File: src/rtl/fdl_code_ctrl.sv
// fdl_code_ctrl: steps the fine delay line thermometer code from phase-detector decisions,
// hands over to the coarse line on overflow/underflow and flags lock on sustained dithering.
module fdl_code_ctrl #(
    parameter int N_TAP        = 6,
    parameter int SETTLE       = 4,
    parameter int LOCK_TOGGLES = 4
) (
    input  logic             clk_in,
    input  logic             rst_n,
    input  logic             en,
    input  logic             pd_up,
    input  logic             pd_dn,
    input  logic             coarse_ack,
    output logic [N_TAP-1:0] Q,
    output logic             coarse_inc,
    output logic             coarse_dec,
    output logic             locked
);
    localparam int CW = $clog2(SETTLE + 1);
    localparam int RW = $clog2(LOCK_TOGGLES + 1);

    typedef enum logic [2:0] {S_IDLE, S_SETTLE, S_SAMPLE, S_HS_REQ, S_HS_REL} state_t;
    typedef enum logic [1:0] {D_NONE, D_UP, D_DN} dir_t;

    state_t        state;
    dir_t          last_dir;
    dir_t          dir;
    logic [CW-1:0] cnt;
    logic [RW-1:0] rev;
    logic          up_only;
    logic          dn_only;
    logic          sampling;
    logic          step_up;
    logic          step_dn;
    logic          hs_start;
    logic          clr;

    // The code is a thermometer, so its end bits tell whether the fine range is exhausted.
    always_comb begin
        up_only  = pd_up & ~pd_dn;
        dn_only  = pd_dn & ~pd_up;
        sampling = (state == S_SAMPLE) & en;
        step_up  = sampling & up_only & ~Q[N_TAP-1];
        step_dn  = sampling & dn_only & Q[0];
        hs_start = sampling & ((up_only & Q[N_TAP-1]) | (dn_only & ~Q[0]));
        clr      = hs_start | (~en & (state != S_HS_REQ) & (state != S_HS_REL));
        dir      = step_up ? D_UP : D_DN;
    end

    always_ff @(posedge clk_in or negedge rst_n) begin
        if (!rst_n) begin
            state      <= S_IDLE;
            cnt        <= '0;
            Q          <= N_TAP'((1 << (N_TAP / 2)) - 1);
            coarse_inc <= 1'b0;
            coarse_dec <= 1'b0;
        end else begin
            case (state)
                S_IDLE: begin
                    if (en) begin
                        state <= S_SETTLE;
                        cnt   <= CW'(SETTLE - 1);
                    end
                end
                S_SETTLE: begin
                    if (!en) state <= S_IDLE;
                    else if (cnt == '0) state <= S_SAMPLE;
                    else cnt <= cnt - CW'(1);
                end
                S_SAMPLE: begin
                    state      <= !en ? S_IDLE : hs_start ? S_HS_REQ : S_SETTLE;
                    cnt        <= CW'(SETTLE - 1);
                    coarse_inc <= hs_start & up_only;
                    coarse_dec <= hs_start & dn_only;
                    if (step_up) Q <= {Q[N_TAP-2:0], 1'b1};
                    if (step_dn) Q <= {1'b0, Q[N_TAP-1:1]};
                end
                S_HS_REQ: begin
                    if (coarse_ack) begin
                        Q          <= coarse_inc ? '0 : '1;
                        coarse_inc <= 1'b0;
                        coarse_dec <= 1'b0;
                        state      <= S_HS_REL;
                    end
                end
                S_HS_REL: begin
                    if (!coarse_ack) begin
                        state <= en ? S_SETTLE : S_IDLE;
                        cnt   <= CW'(SETTLE - 1);
                    end
                end
                default: state <= S_IDLE;
            endcase
        end
    end

    // A step against the previous direction counts as one reversal; a repeat resets the run.
    always_ff @(posedge clk_in or negedge rst_n) begin
        if (!rst_n) begin
            last_dir <= D_NONE;
            rev      <= '0;
            locked   <= 1'b0;
        end else if (clr) begin
            last_dir <= D_NONE;
            rev      <= '0;
            locked   <= 1'b0;
        end else if (step_up | step_dn) begin
            last_dir <= dir;
            rev      <= (last_dir == D_NONE || last_dir == dir) ? '0 :
                        (rev == RW'(LOCK_TOGGLES)) ? rev : rev + RW'(1);
            locked   <= (last_dir != D_NONE) && (last_dir != dir) &&
                        (rev >= RW'(LOCK_TOGGLES - 1));
        end
    end
endmodule
File: config.mk
export PLATFORM = ihp-sg13g2
export DESIGN_NAME = fdl_code_ctrl
export DESIGN_NICKNAME = d
export VERILOG_FILES = /design/src/rtl/fdl_code_ctrl.sv
export SDC_FILE = /design/constraint.sdc
export NUM_CORES = 1
export LEC_CHECK = 0
export ABC_AREA = 0
export BUFFER_PORTS_ARGS = -buffer_cell sg13g2_buf_1
export CAP_MARGIN = 15
export CORE_AREA = 18 18 81 84
export CTS_CLUSTER_DIAMETER = 80
export DETAILED_ROUTE_END_ITERATION = 10
export DIE_AREA = 0 0 99 102
export PLACE_DENSITY = 0.77
export SKIP_LAST_GASP = 1
export SLEW_MARGIN = 0
export SYNTH_ARGS = -nofsm -noshare
export SYNTH_HDL_FRONTEND = slang
export SYNTH_SLANG_ARGS = --single-unit
File: constraint.sdc
create_clock -name clk_in -period 1.4 [get_ports clk_in]
set_input_delay 0.21 -clock clk_in [delete_from_list [all_inputs] [get_ports clk_in]]
set_output_delay 0.21 -clock clk_in [all_outputs]
set_load 0.02 [all_outputs]
==> results.md, run 1 <==
* Status: finished, final reports clean
* Final Setup Violations at 0
* Number of global-route vias before repair at 1035
* Setup WS pre-CTS at 101 ps
* Slew headroom at 0.892
* GRT overflow at 0
* PostCTS Resize Cnt at 0
* Post-CTS Setup Inserts at 0
* Inserted Clock Buffers at 5
* Synth Net Count at 145
* Worst-Margin Slew at 271 ps
* Synth unique cells at 26
* Fin crit period at 1220 ps
* I/O pin cnt at 15
* Crit-path max cell delay at 250 ps
* Maximum VDD drop at 3.19 mV
* Max-cap violations at 0
* Critical-path cell list: nor2b_2 > nand4_1 > buf_1 > o21ai_1 > buf_2 > nand3b_1 > a21oi_1
* Syn. warnings at 1
* Fin Clk Skew at ~4.4 ps
* Initial antenna violation count at 0
* Mapped Area at between 2000 and 2500 sq um
* Maximum root-to-sink buffer count at 2
* Total power at 1.49 mW
* Critical Path Slowest Stage Cell: dfrbpq_1
* CP bufs+invs at 2
* Setup crit start kind: flip-flop
* Crit Path Category: reg2reg
* RSZ-0062 raised after global routing: no
* RePlAce Congestion at 0.451
* Routed vias/inst at 6.25
* Req. time, crit path at 1470 ps
* Tightest Hold Check Type: in2reg
* Via count at 1031
* First-pass GRT wire length at between 6000 and 7000 microns
* Starting density of the core at 0.533
* Syn_area_per_cell at 15.4 sq um
* Clock sinks at 20
* Top-area cell type share of the netlist area at 0.458
* Final Max Slew Viols at 0
* CTS tree: built
* Post-CTS Hold Buffers at 0
* Setup TNS at 0 ps
* Fmax at 818 MHz
* Pwr Density at 643 nW/um^2
* Hpwl dp at 2820 microns
* Synth Flop Type: dfrbpq_1
* Drt total wl at about 3700 microns
* DRT antenna net count at 0
* Largest net degree at the start of global routing at 9
* Tap cells at 0
* Fin crit share at 0.873
* Mapped Cells at 139
* CP delay by family, top: simple AND/OR/NAND/NOR gates
* N_diodes at 0
* Layout cell share with drive strength beyond 1 at 0.0667
* Largest cells by area after synthesis: dfrbpq_1 46%, mux2_1 6.8%, o21ai_1 6.4%, a21oi_1 5.5%, nand2_1 4.1%
* Max-fanout violation count at 0
* Die ar. at 10100 sq um
* Layout area overhead at 8.06%
* Clk Latency, worst-skew pair at 190 ps
* H-Tree Depth at 2
* Placement Cell Area at 2260 sq um
* Final std cell area, no fill at roughly 2300 sq um
* Root Buffer: buf_2
* CP endpoint kind: flip-flop
* Cell taking the most area after synthesis: dfrbpq_1
* Most frequent cell after synthesis: dfrbpq_1
* DRT Pass-1 Iters at 4
* Top post-synthesis cells by count: 20 x dfrbpq_1, 15 x o21ai_1, 13 x a21oi_1, 12 x inv_1, 12 x nand2_1
* Clock slew at reported path FFs at 60 ps
* GRT Util Overall at 0.0558
* Sequential share of the synthesized area at 0.458
* Number of synthesized register bits at 20
* Initial drt markers at around 90
* DR DRC count at 0
* Die X at 99 microns
* Leakage dissipation at 112 nW
* Max FO, Critical Path at 7
* Num rows at 17
* Nets@finish at 173
* Placeable Area at approximately 4000 sq um
* Worst EP arrival at approximately 1300 ps
* Hold Fails Final Rpt at 0
* Routed length per instance at 22.2 microns
* Die span in y at 102 microns
* Worst setup margin at 178 ps
* PortBufs at 14
## routing by layer
layer,global-route usage,up-vias,wire [microns]
Metal5,0,-,24
Metal3,0.0840,12,1540
Metal1,-,552,-
Metal4,0,2,92
Metal2,0.145,465,2000
## power by group
group | switching [mW] | internal (mW)
combinational | 0.195 | 0.139
sequential | 0.0664 | 0.896
clock | 0.117 | 0.0710
## worst reg2reg max path: cells and delay by family, from the launching register on
family	cells	stage delay (ps)
buffers and inverters	2	260
AO/OA/AOI/OAI	2	210
flip-flops	1	250
AND/OR/NAND/NOR	3	390
## final timing paths
check                                startpoint                   end  slack, ps  cells past startpoint
max                        state[1]$_DFFE_PN0P_    rev[0]$_DFFE_PN0P_        180                      7
min                                  coarse_ack  state[2]$_DFFE_PN0P_        220                      2
max reg2reg                state[1]$_DFFE_PN0P_    rev[0]$_DFFE_PN0P_        180                      7
min reg2reg                  cnt[2]$_DFFE_PN0P_    cnt[2]$_DFFE_PN0P_        280                      2
max in group asynchronous                 rst_n    cnt[0]$_DFFE_PN0P_        820                      2
min in group asynchronous                 rst_n      Q[1]$_DFFE_PN1P_        270                      1
## cell families after synthesis
family,synth area share
and+or+nand+nor,0.231
muxes,0.0679
AOI/OAI and AO/OA,0.187
buffers and inverters,0.0568
DFF,0.458
## placed cells by master (no fill, tap or decap), types with 3 or more instances in the layout
cell / instances
a21o_1: 4
a21oi_1: 13
a22oi_1: 6
buf_1: 24
buf_2: 6
dfrbpq_1: 20
inv_1: 12
mux2_1: 8
nand2_1: 12
nand2b_1: 7
nand3_1: 5
nand4_1: 3
nor2_1: 11
nor2b_1: 3
nor3_1: 3
o21ai_1: 15
## metrics by stage
stage	hold slack, ps	std cells	utilization
global placement	255	159	0.563
floorplan	246	139	-
CTS	210	164	0.574
finish	216	165	0.576
global route	198	165	0.576
detailed placement	258	159	0.563
## sequential cells by signal, indices dropped and copies added (netlist names)
register,cells
Q,6
last_dir,2
cnt,3
rev,3
locked,1
coarse_inc,1
coarse_dec,1
state,3
## final cells by class
cell class | instances | area (sq um)
Fill cell | 236 | 1700
Inverter | 12 | 65.3
Timing Repair Buffer | 25 | 183
Clock buffer | 5 | 45.4
Sequential cell | 20 | 980
Multi-Input combinational cell | 103 | 1040
Note: power is estimated with default switching activity, not from simulation.
==> run 2: changes to the inputs <==
ABC_AREA = 1   (was 0)
PLACE_DENSITY = 0.75   (was 0.77)
==> results.md, run 2 <==
* H-Tree Depth at 2 (unchanged)
* Hpwl dp at 2820 microns (-0.15%)
* Layout area overhead at 9.50%
* Req. time, crit path at 1470 ps (about the same)
* Top-area cell type share of the netlist area at 0.475 (+0.0169)
* Max-fanout violation count at 0 (unchanged)
* Hold Fails Final Rpt at 0 (unchanged)
* Cell taking the most area after synthesis: dfrbpq_1
* CP delay by family, top: simple AND/OR/NAND/NOR gates
* Crit Path Category: reg2reg
* Total power at 1.82 mW (+22%)
* PortBufs at 14 (unchanged)
* RePlAce Congestion at 0.489 (+8.4%)
* First-pass GRT wire length at 5970 microns (-3.2%)
* Top reg by flops: Q
* Die span in y at 102 microns (unchanged)
* Worst EP arrival at 1350 ps (+60 ps)
* Crit-path max cell delay at 240 ps (about the same)
* GRT overflow at 0 (unchanged)
* Synth Flop Type: dfrbpq_1
* Max reg flops at 6 (unchanged)
* Largest net degree at the start of global routing at 9 (unchanged)
* Fin crit period at 1270 ps (+51.6 ps)
* R2r worst-path depth at 9 (+2)
* Status: finished, final reports clean
* Reg2reg end: Q[3]$_DFFE_PN0P_
* Setup WS pre-CTS at 132 ps (+31.7 ps)
* CP endpoint kind: flip-flop
* GRT Util Overall at 0.0543 (-0.00146)
* Leakage dissipation at 116 nW (+3.8%)
* Setup TNS at 0 ps (unchanged)
* Number of synthesized register bits at 20 (unchanged)
* WP depth at 9 (+2)
* DRT Pass-1 Iters at 4 (unchanged)
* Crit path top cell by count: buf_1
* Via count at 1060 (+2.8%)
* Post-CTS Hold Buffers at 0 (unchanged)
* Drt total wl at 3510 microns (-3.9%)
* Setup crit start kind: flip-flop
* Mapped Cells at 152 (+9.4%)
* DRT antenna net count at 0 (unchanged)
* Placement Cell Area at 2200 sq um (-2.7%)
* Tightest Hold Check Type: in2reg
* Fin crit share at 0.910 (+0.0368)
* Mapped Area at 2060 sq um (-3.6%)
* Crit path to: Q[3]$_DFFE_PN0P_
* Fill count at 234 (-0.85%)
* Clk Latency, worst-skew pair at 200 ps (about the same)
* Critical-path cell list: inv_2 > nand2_1 > nor3_2 > nand3_1 > buf_1 > buf_1 > a21oi_1 > o21ai_1 > a22oi_1
* Max-cap violations at 0 (unchanged)
* Syn_area_per_cell at 13.6 sq um (-12%)
* Clock slew at reported path FFs at 60 ps (about the same)
* Inserted Clock Buffers at 5 (unchanged)
* Final Setup Violations at 0 (unchanged)
* CP bufs+invs at 3 (+1)
* Initial drt markers at 78 (-12%)
* Non-filler cells, final at 177 (+7.3%)
* Synth Net Count at 158 (+9.0%)
* Fmax at 785 MHz (-4.0%)
* Synth unique cells at 20 (-23%)
* Top post-synthesis cells by count: 26 x inv_1, 21 x nand2_1, 20 x dfrbpq_1, 18 x o21ai_1, 16 x nand3_1
* Placeable Area at 4010 sq um (unchanged)
* Slew headroom at 0.913 (+0.0217)
* Syn. warnings at 1 (unchanged)
* Most frequent cell after synthesis: inv_1
* Root Buffer: buf_2
* Final Max Slew Viols at 0 (unchanged)
* R2r setup slk at 130 ps (-50 ps)
* CP Launch Point: state[2]$_DFFE_PN0P_
* N_diodes at 0 (unchanged)
* Die X at 99 microns (unchanged)
* Tap cells at 0 (unchanged)
* Num rows at 17 (unchanged)
* Commonest non-fill, non-tap cell in the layout: inv_1
* Largest cells by area after synthesis: dfrbpq_1 47%, o21ai_1 7.9%, nand2_1 7.4%, nand3_1 7.0%, inv_1 6.9%
* Die ar. at 10100 sq um (unchanged)
* Starting density of the core at 0.514 (-0.0190)
* Critical Path Slowest Stage Cell: dfrbpq_1
* I/O pin cnt at 15 (unchanged)
* Most frequent cells in the layout: 26 x inv_1, 22 x buf_1, 21 x nand2_1
* CTS tree: built
* Sequential share of the synthesized area at 0.475 (+0.0169)
* Routed length per instance at 19.8 microns (-10%)
* Maximum VDD drop at 6.40 mV (+100%)
* Cells after DPL at 171 (+7.5%)
* Maximum root-to-sink buffer count at 2 (unchanged)
* Clock sinks at 20 (unchanged)
* Nets@finish at 185 (+6.9%)
* Max FO, Critical Path at 8 (+1)
* Initial antenna violation count at 0 (unchanged)
* Layout cell share with drive strength beyond 1 at 0.0904 (+0.0237)
* Final std cell area, no fill at 2260 sq um (-2.3%)
* Worst r2r src: state[2]$_DFFE_PN0P_
* Routed vias/inst at 5.99 (-4.2%)
* Pwr Density at 805 nW/um^2 (+25%)
* Number of global-route vias before repair at 1046 (+1.1%)
* Worst setup margin at 126 ps (-51.6 ps)
* DR DRC count at 0 (unchanged)
* RSZ-0062 raised after global routing: no
* Worst-Margin Slew at 217 ps (-54.3 ps)
* Fin Clk Skew at 6.53 ps (+2.12 ps)
==> run 2: power breakdown <==
part           switching (mW)  internal (mW)
Sequential             0.0905          0.970
Clock                   0.119         0.0711
Combinational           0.378          0.191
Total                   0.587           1.23
==> run 2: metrics by stage <==
| stage | utilization | hold WS [ps] |
|---|---|---|
| CTS | 0.559 | 208 |
| global placement | 0.548 | 259 |
| detailed placement | 0.548 | 278 |
| floorplan | - | 249 |
| global route | 0.563 | 218 |
| finish | 0.563 | 227 |
==> run 2: layer usage <==
metal / track usage / routed length (microns) / part of all wire
Metal2: 0.141 / 1930 / 0.55
Metal3: 0.0810 / 1430 / 0.41
Metal4: 0.00188 / 127 / 0.036
Metal5: 0 / 19 / 0.0054
==> run 2: worst min-delay path by stage <==
stage                     cells past startpoint  slack [ps]          startpoint                   end
after global placement                        2         260  cnt[2]$_DFFE_PN0P_    cnt[2]$_DFFE_PN0P_
after detailed placement                      2         280  cnt[2]$_DFFE_PN0P_    cnt[2]$_DFFE_PN0P_
after global routing                          3         220          coarse_ack  state[2]$_DFFE_PN0P_
final                                         3         230          coarse_ack  state[2]$_DFFE_PN0P_
after floorplan                               2         250  cnt[2]$_DFFE_PN0P_    cnt[2]$_DFFE_PN0P_
after CTS                                     3         210          coarse_ack  state[2]$_DFFE_PN0P_
==> run 2: final cells by class <==
class / count / area, sq um / share of cell area
flip-flops and latches: 20 / 982 / 0.435
multi-input cells: 101 / 905 / 0.401
inverters: 29 / 167 / 0.0739
repair buffers: 22 / 160 / 0.0707
clock buffers: 5 / 45.4 / 0.0201
==> run 2: logic make-up (layout without fill, tap and decap cells) <==
kind of cell    after synthesis  count (layout)  share of synthesized area
flops                        20              20                      0.475
buf+inv                      31              56                     0.0897
simple gates                 68              68                      0.284
compound gates               32              32                      0.144
xor+xnor                      1               1                    0.00704
==> run 2: what timing repair did <==
item,4_1_cts,5_1_grt
endpoints found under the setup margin,0,4
setup buffers,0,1
gates resized for setup,0,2
==> run 2: worst min-delay path: cells and delay by family <==
kind | cells | cell delay (ps)
AOI/OAI and AO/OA | 1 | 50
buffers and inverters | 1 | 70
and+or+nand+nor | 1 | 60
==> run 3: changes to the inputs <==
CORE_AREA = default   (was 18 18 81 84)
CORE_UTILIZATION = 45   (was default)
DIE_AREA = default   (was 0 0 99 102)
PLACE_DENSITY = 0.65   (was 0.75)
REMOVE_ABC_BUFFERS = 1   (was default)
==> results.md, run 3 (same netlist as run 2, synthesis figures left out) <==
* Status: finished, final reports clean
* Root Buffer: buf_2
* Layout area overhead at 10.6%
* Initial drt markers at 52 (-33%)
* Critical Path Slowest Stage Cell: dfrbpq_1
* Nets@finish at 187 (+1.1%)
* Placeable Area at 4320 sq um (+7.7%)
* Non-filler cells, final at 179 (+1.1%)
* Worst EP arrival at 1330 ps (-20 ps)
* CP bufs+invs at 2 (-1)
* Top reg by flops: Q
* Fmax at 797 MHz (+1.5%)
* WP depth at 9 (unchanged)
* I/O pin cnt at 15 (unchanged)
* GRT Util Overall at 0.0518 (-0.00249)
* Die ar. at 10500 sq um (+4.5%)
* Layout cell share with drive strength beyond 1 at 0.0950 (+0.00458)
* Tightest Hold Check Type: in2reg
* Drt total wl at 3530 microns (+0.43%)
* Multi-input gate area at 914 sq um (+1.0%)
* Fin crit share at 0.897 (-0.0133)
* Worst-Margin Slew at 218 ps (+1.10 ps)
* Crit Path Category: reg2reg
* Num rows at 17 (unchanged)
* Max-fanout violation count at 0 (unchanged)
* DRT antenna net count at 0 (unchanged)
* Leakage dissipation at 136 nW (+17%)
* Hold Path Depth at 3 (unchanged)
* CP endpoint kind: flip-flop
* Post-CTS Hold Buffers at 0 (unchanged)
* Cells after DPL at 171 (unchanged)
* Maximum root-to-sink buffer count at 2 (unchanged)
* N_diodes at 0 (unchanged)
* Critical-path cell list: nand2_1 > nor3_2 > nand3_1 > buf_1 > inv_1 > nor3_1 > nor2_1 > nand2_1 > nand2_1
* DR DRC count at 0 (unchanged)
* RSZ-0062 raised after global routing: no
* Routed length per instance at 19.7 microns (-0.69%)
* Hold Fails Final Rpt at 0 (unchanged)
* RePlAce Congestion at 0.454 (-7.2%)
* Die span in y at 103 microns (+0.70%)
* Clk Latency, worst-skew pair at 190 ps (about the same)
* First-pass GRT wire length at 6010 microns (+0.74%)
* Crit path top cell by count: nand2_1
* CTS tree: built
* Die X at 103 microns (+3.7%)
* Setup TNS at 0 ps (unchanged)
* Total power at 1.82 mW (-0.16%)
* Fill count at 255 (+9.0%)
* R2r worst-path depth at 9 (unchanged)
* Most frequent cells in the layout: 26 x inv_1, 24 x buf_1, 21 x nand2_1
* Final Setup Violations at 0 (unchanged)
* H-Tree Depth at 2 (unchanged)
* Largest net degree at the start of global routing at 9 (unchanged)
* Slew headroom at 0.913 (about the same)
* Sequential standard cell area at 980 sq um (-0.18%)
* Number of global-route vias before repair at 1071 (+2.4%)
* Pwr Density at 796 nW/um^2 (-1.1%)
* Maximum VDD drop at 6.31 mV (-1.5%)
* Inserted Clock Buffers at 5 (unchanged)
* Crit-path max cell delay at 260 ps (+20 ps)
* GRT overflow at 0 (unchanged)
* Clock sinks at 20 (unchanged)
* Req. time, crit path at 1480 ps (about the same)
* Starting density of the core at 0.478 (-0.0367)
* Hpwl dp at 2770 microns (-1.9%)
* Tap cells at 0 (unchanged)
* PortBufs at 14 (unchanged)
* DRT Pass-1 Iters at 4 (unchanged)
* Routed vias/inst at 5.87 (-2.1%)
* Commonest non-fill, non-tap cell in the layout: inv_1
* Final Max Slew Viols at 0 (unchanged)
* Initial antenna violation count at 0 (unchanged)
* Fin Clk Skew at 5.20 ps (-1.33 ps)
* Via count at 1050 (-0.94%)
* Max FO, Critical Path at 5 (-3)
* Fin crit period at 1260 ps (-18.6 ps)
* Clock slew at reported path FFs at 60 ps (about the same)
* Max-cap violations at 0 (unchanged)
* Max reg flops at 6 (unchanged)
* CP delay by family, top: simple AND/OR/NAND/NOR gates
* Setup crit start kind: flip-flop
==> run 3: cell types whose count changed in the layout (fill, tap and decap cells not counted), sizes merged <==
cell	previous run	this run
buf	27	29
==> run 3: path summary, 6_finish.rpt <==
path,end,slack (ps),from
min,state[2]$_DFFE_PN0P_,220,coarse_ack
max reg2reg,rev[1]$_DFFE_PN0P_,140,state[1]$_DFFE_PN0P_
max in group asynchronous,cnt[0]$_DFFE_PN0P_,760,rst_n
min in group asynchronous,Q[4]$_DFFE_PN0P_,350,rst_n
min reg2reg,cnt[2]$_DFFE_PN0P_,290,cnt[2]$_DFFE_PN0P_
max,rev[1]$_DFFE_PN0P_,140,state[1]$_DFFE_PN0P_
==> run 3: worst register-to-register path, delay by kind of cell, from the launching register on <==
kind	cells	stage delay, ps
and+or+nand+nor	7	710
DFF	1	260
buffers and inverters	2	160
==> run 3: final cells by class <==
cell class	count	share of cell area
flip-flops and latches	20	0.430
multi-input cells	101	0.401
clock buffers	5	0.0199
inverters	29	0.0732
repair buffers	24	0.0764
==> run 3: report_power, final <==
part | switching [mW] | internal [mW] | total, mW
combinational | 0.377 | 0.197 | 0.574
clock | 0.117 | 0.0711 | 0.189
sequential | 0.0861 | 0.968 | 1.05
==> run 3: timing repair <==
item	CTS	global route
gates resized for setup	0	3
setup buffers	0	3
endpoints found under the hold margin	0	0
endpoints found under the setup margin	0	5
==> run 3: stage by stage <==
stage	util	worst slack (ps)	hold slack (ps)	area (sq um)
floorplan	-	153	249	2040
global placement	0.509	167	258	2200
detailed placement	0.509	113	267	2200
CTS	0.519	96.3	209	2240
global route	0.528	9.73	218	2280
finish	0.528	145	219	2280
==> run 3: metal layers <==
metal | wire, microns | vias to the layer above | GRT usage
Metal1 | - | 569 | -
Metal2 | 1940 | 463 | 0.132
Metal3 | 1530 | 18 | 0.0819
Metal4 | 51 | 0 | 0
Metal5 | 0 | - | 0
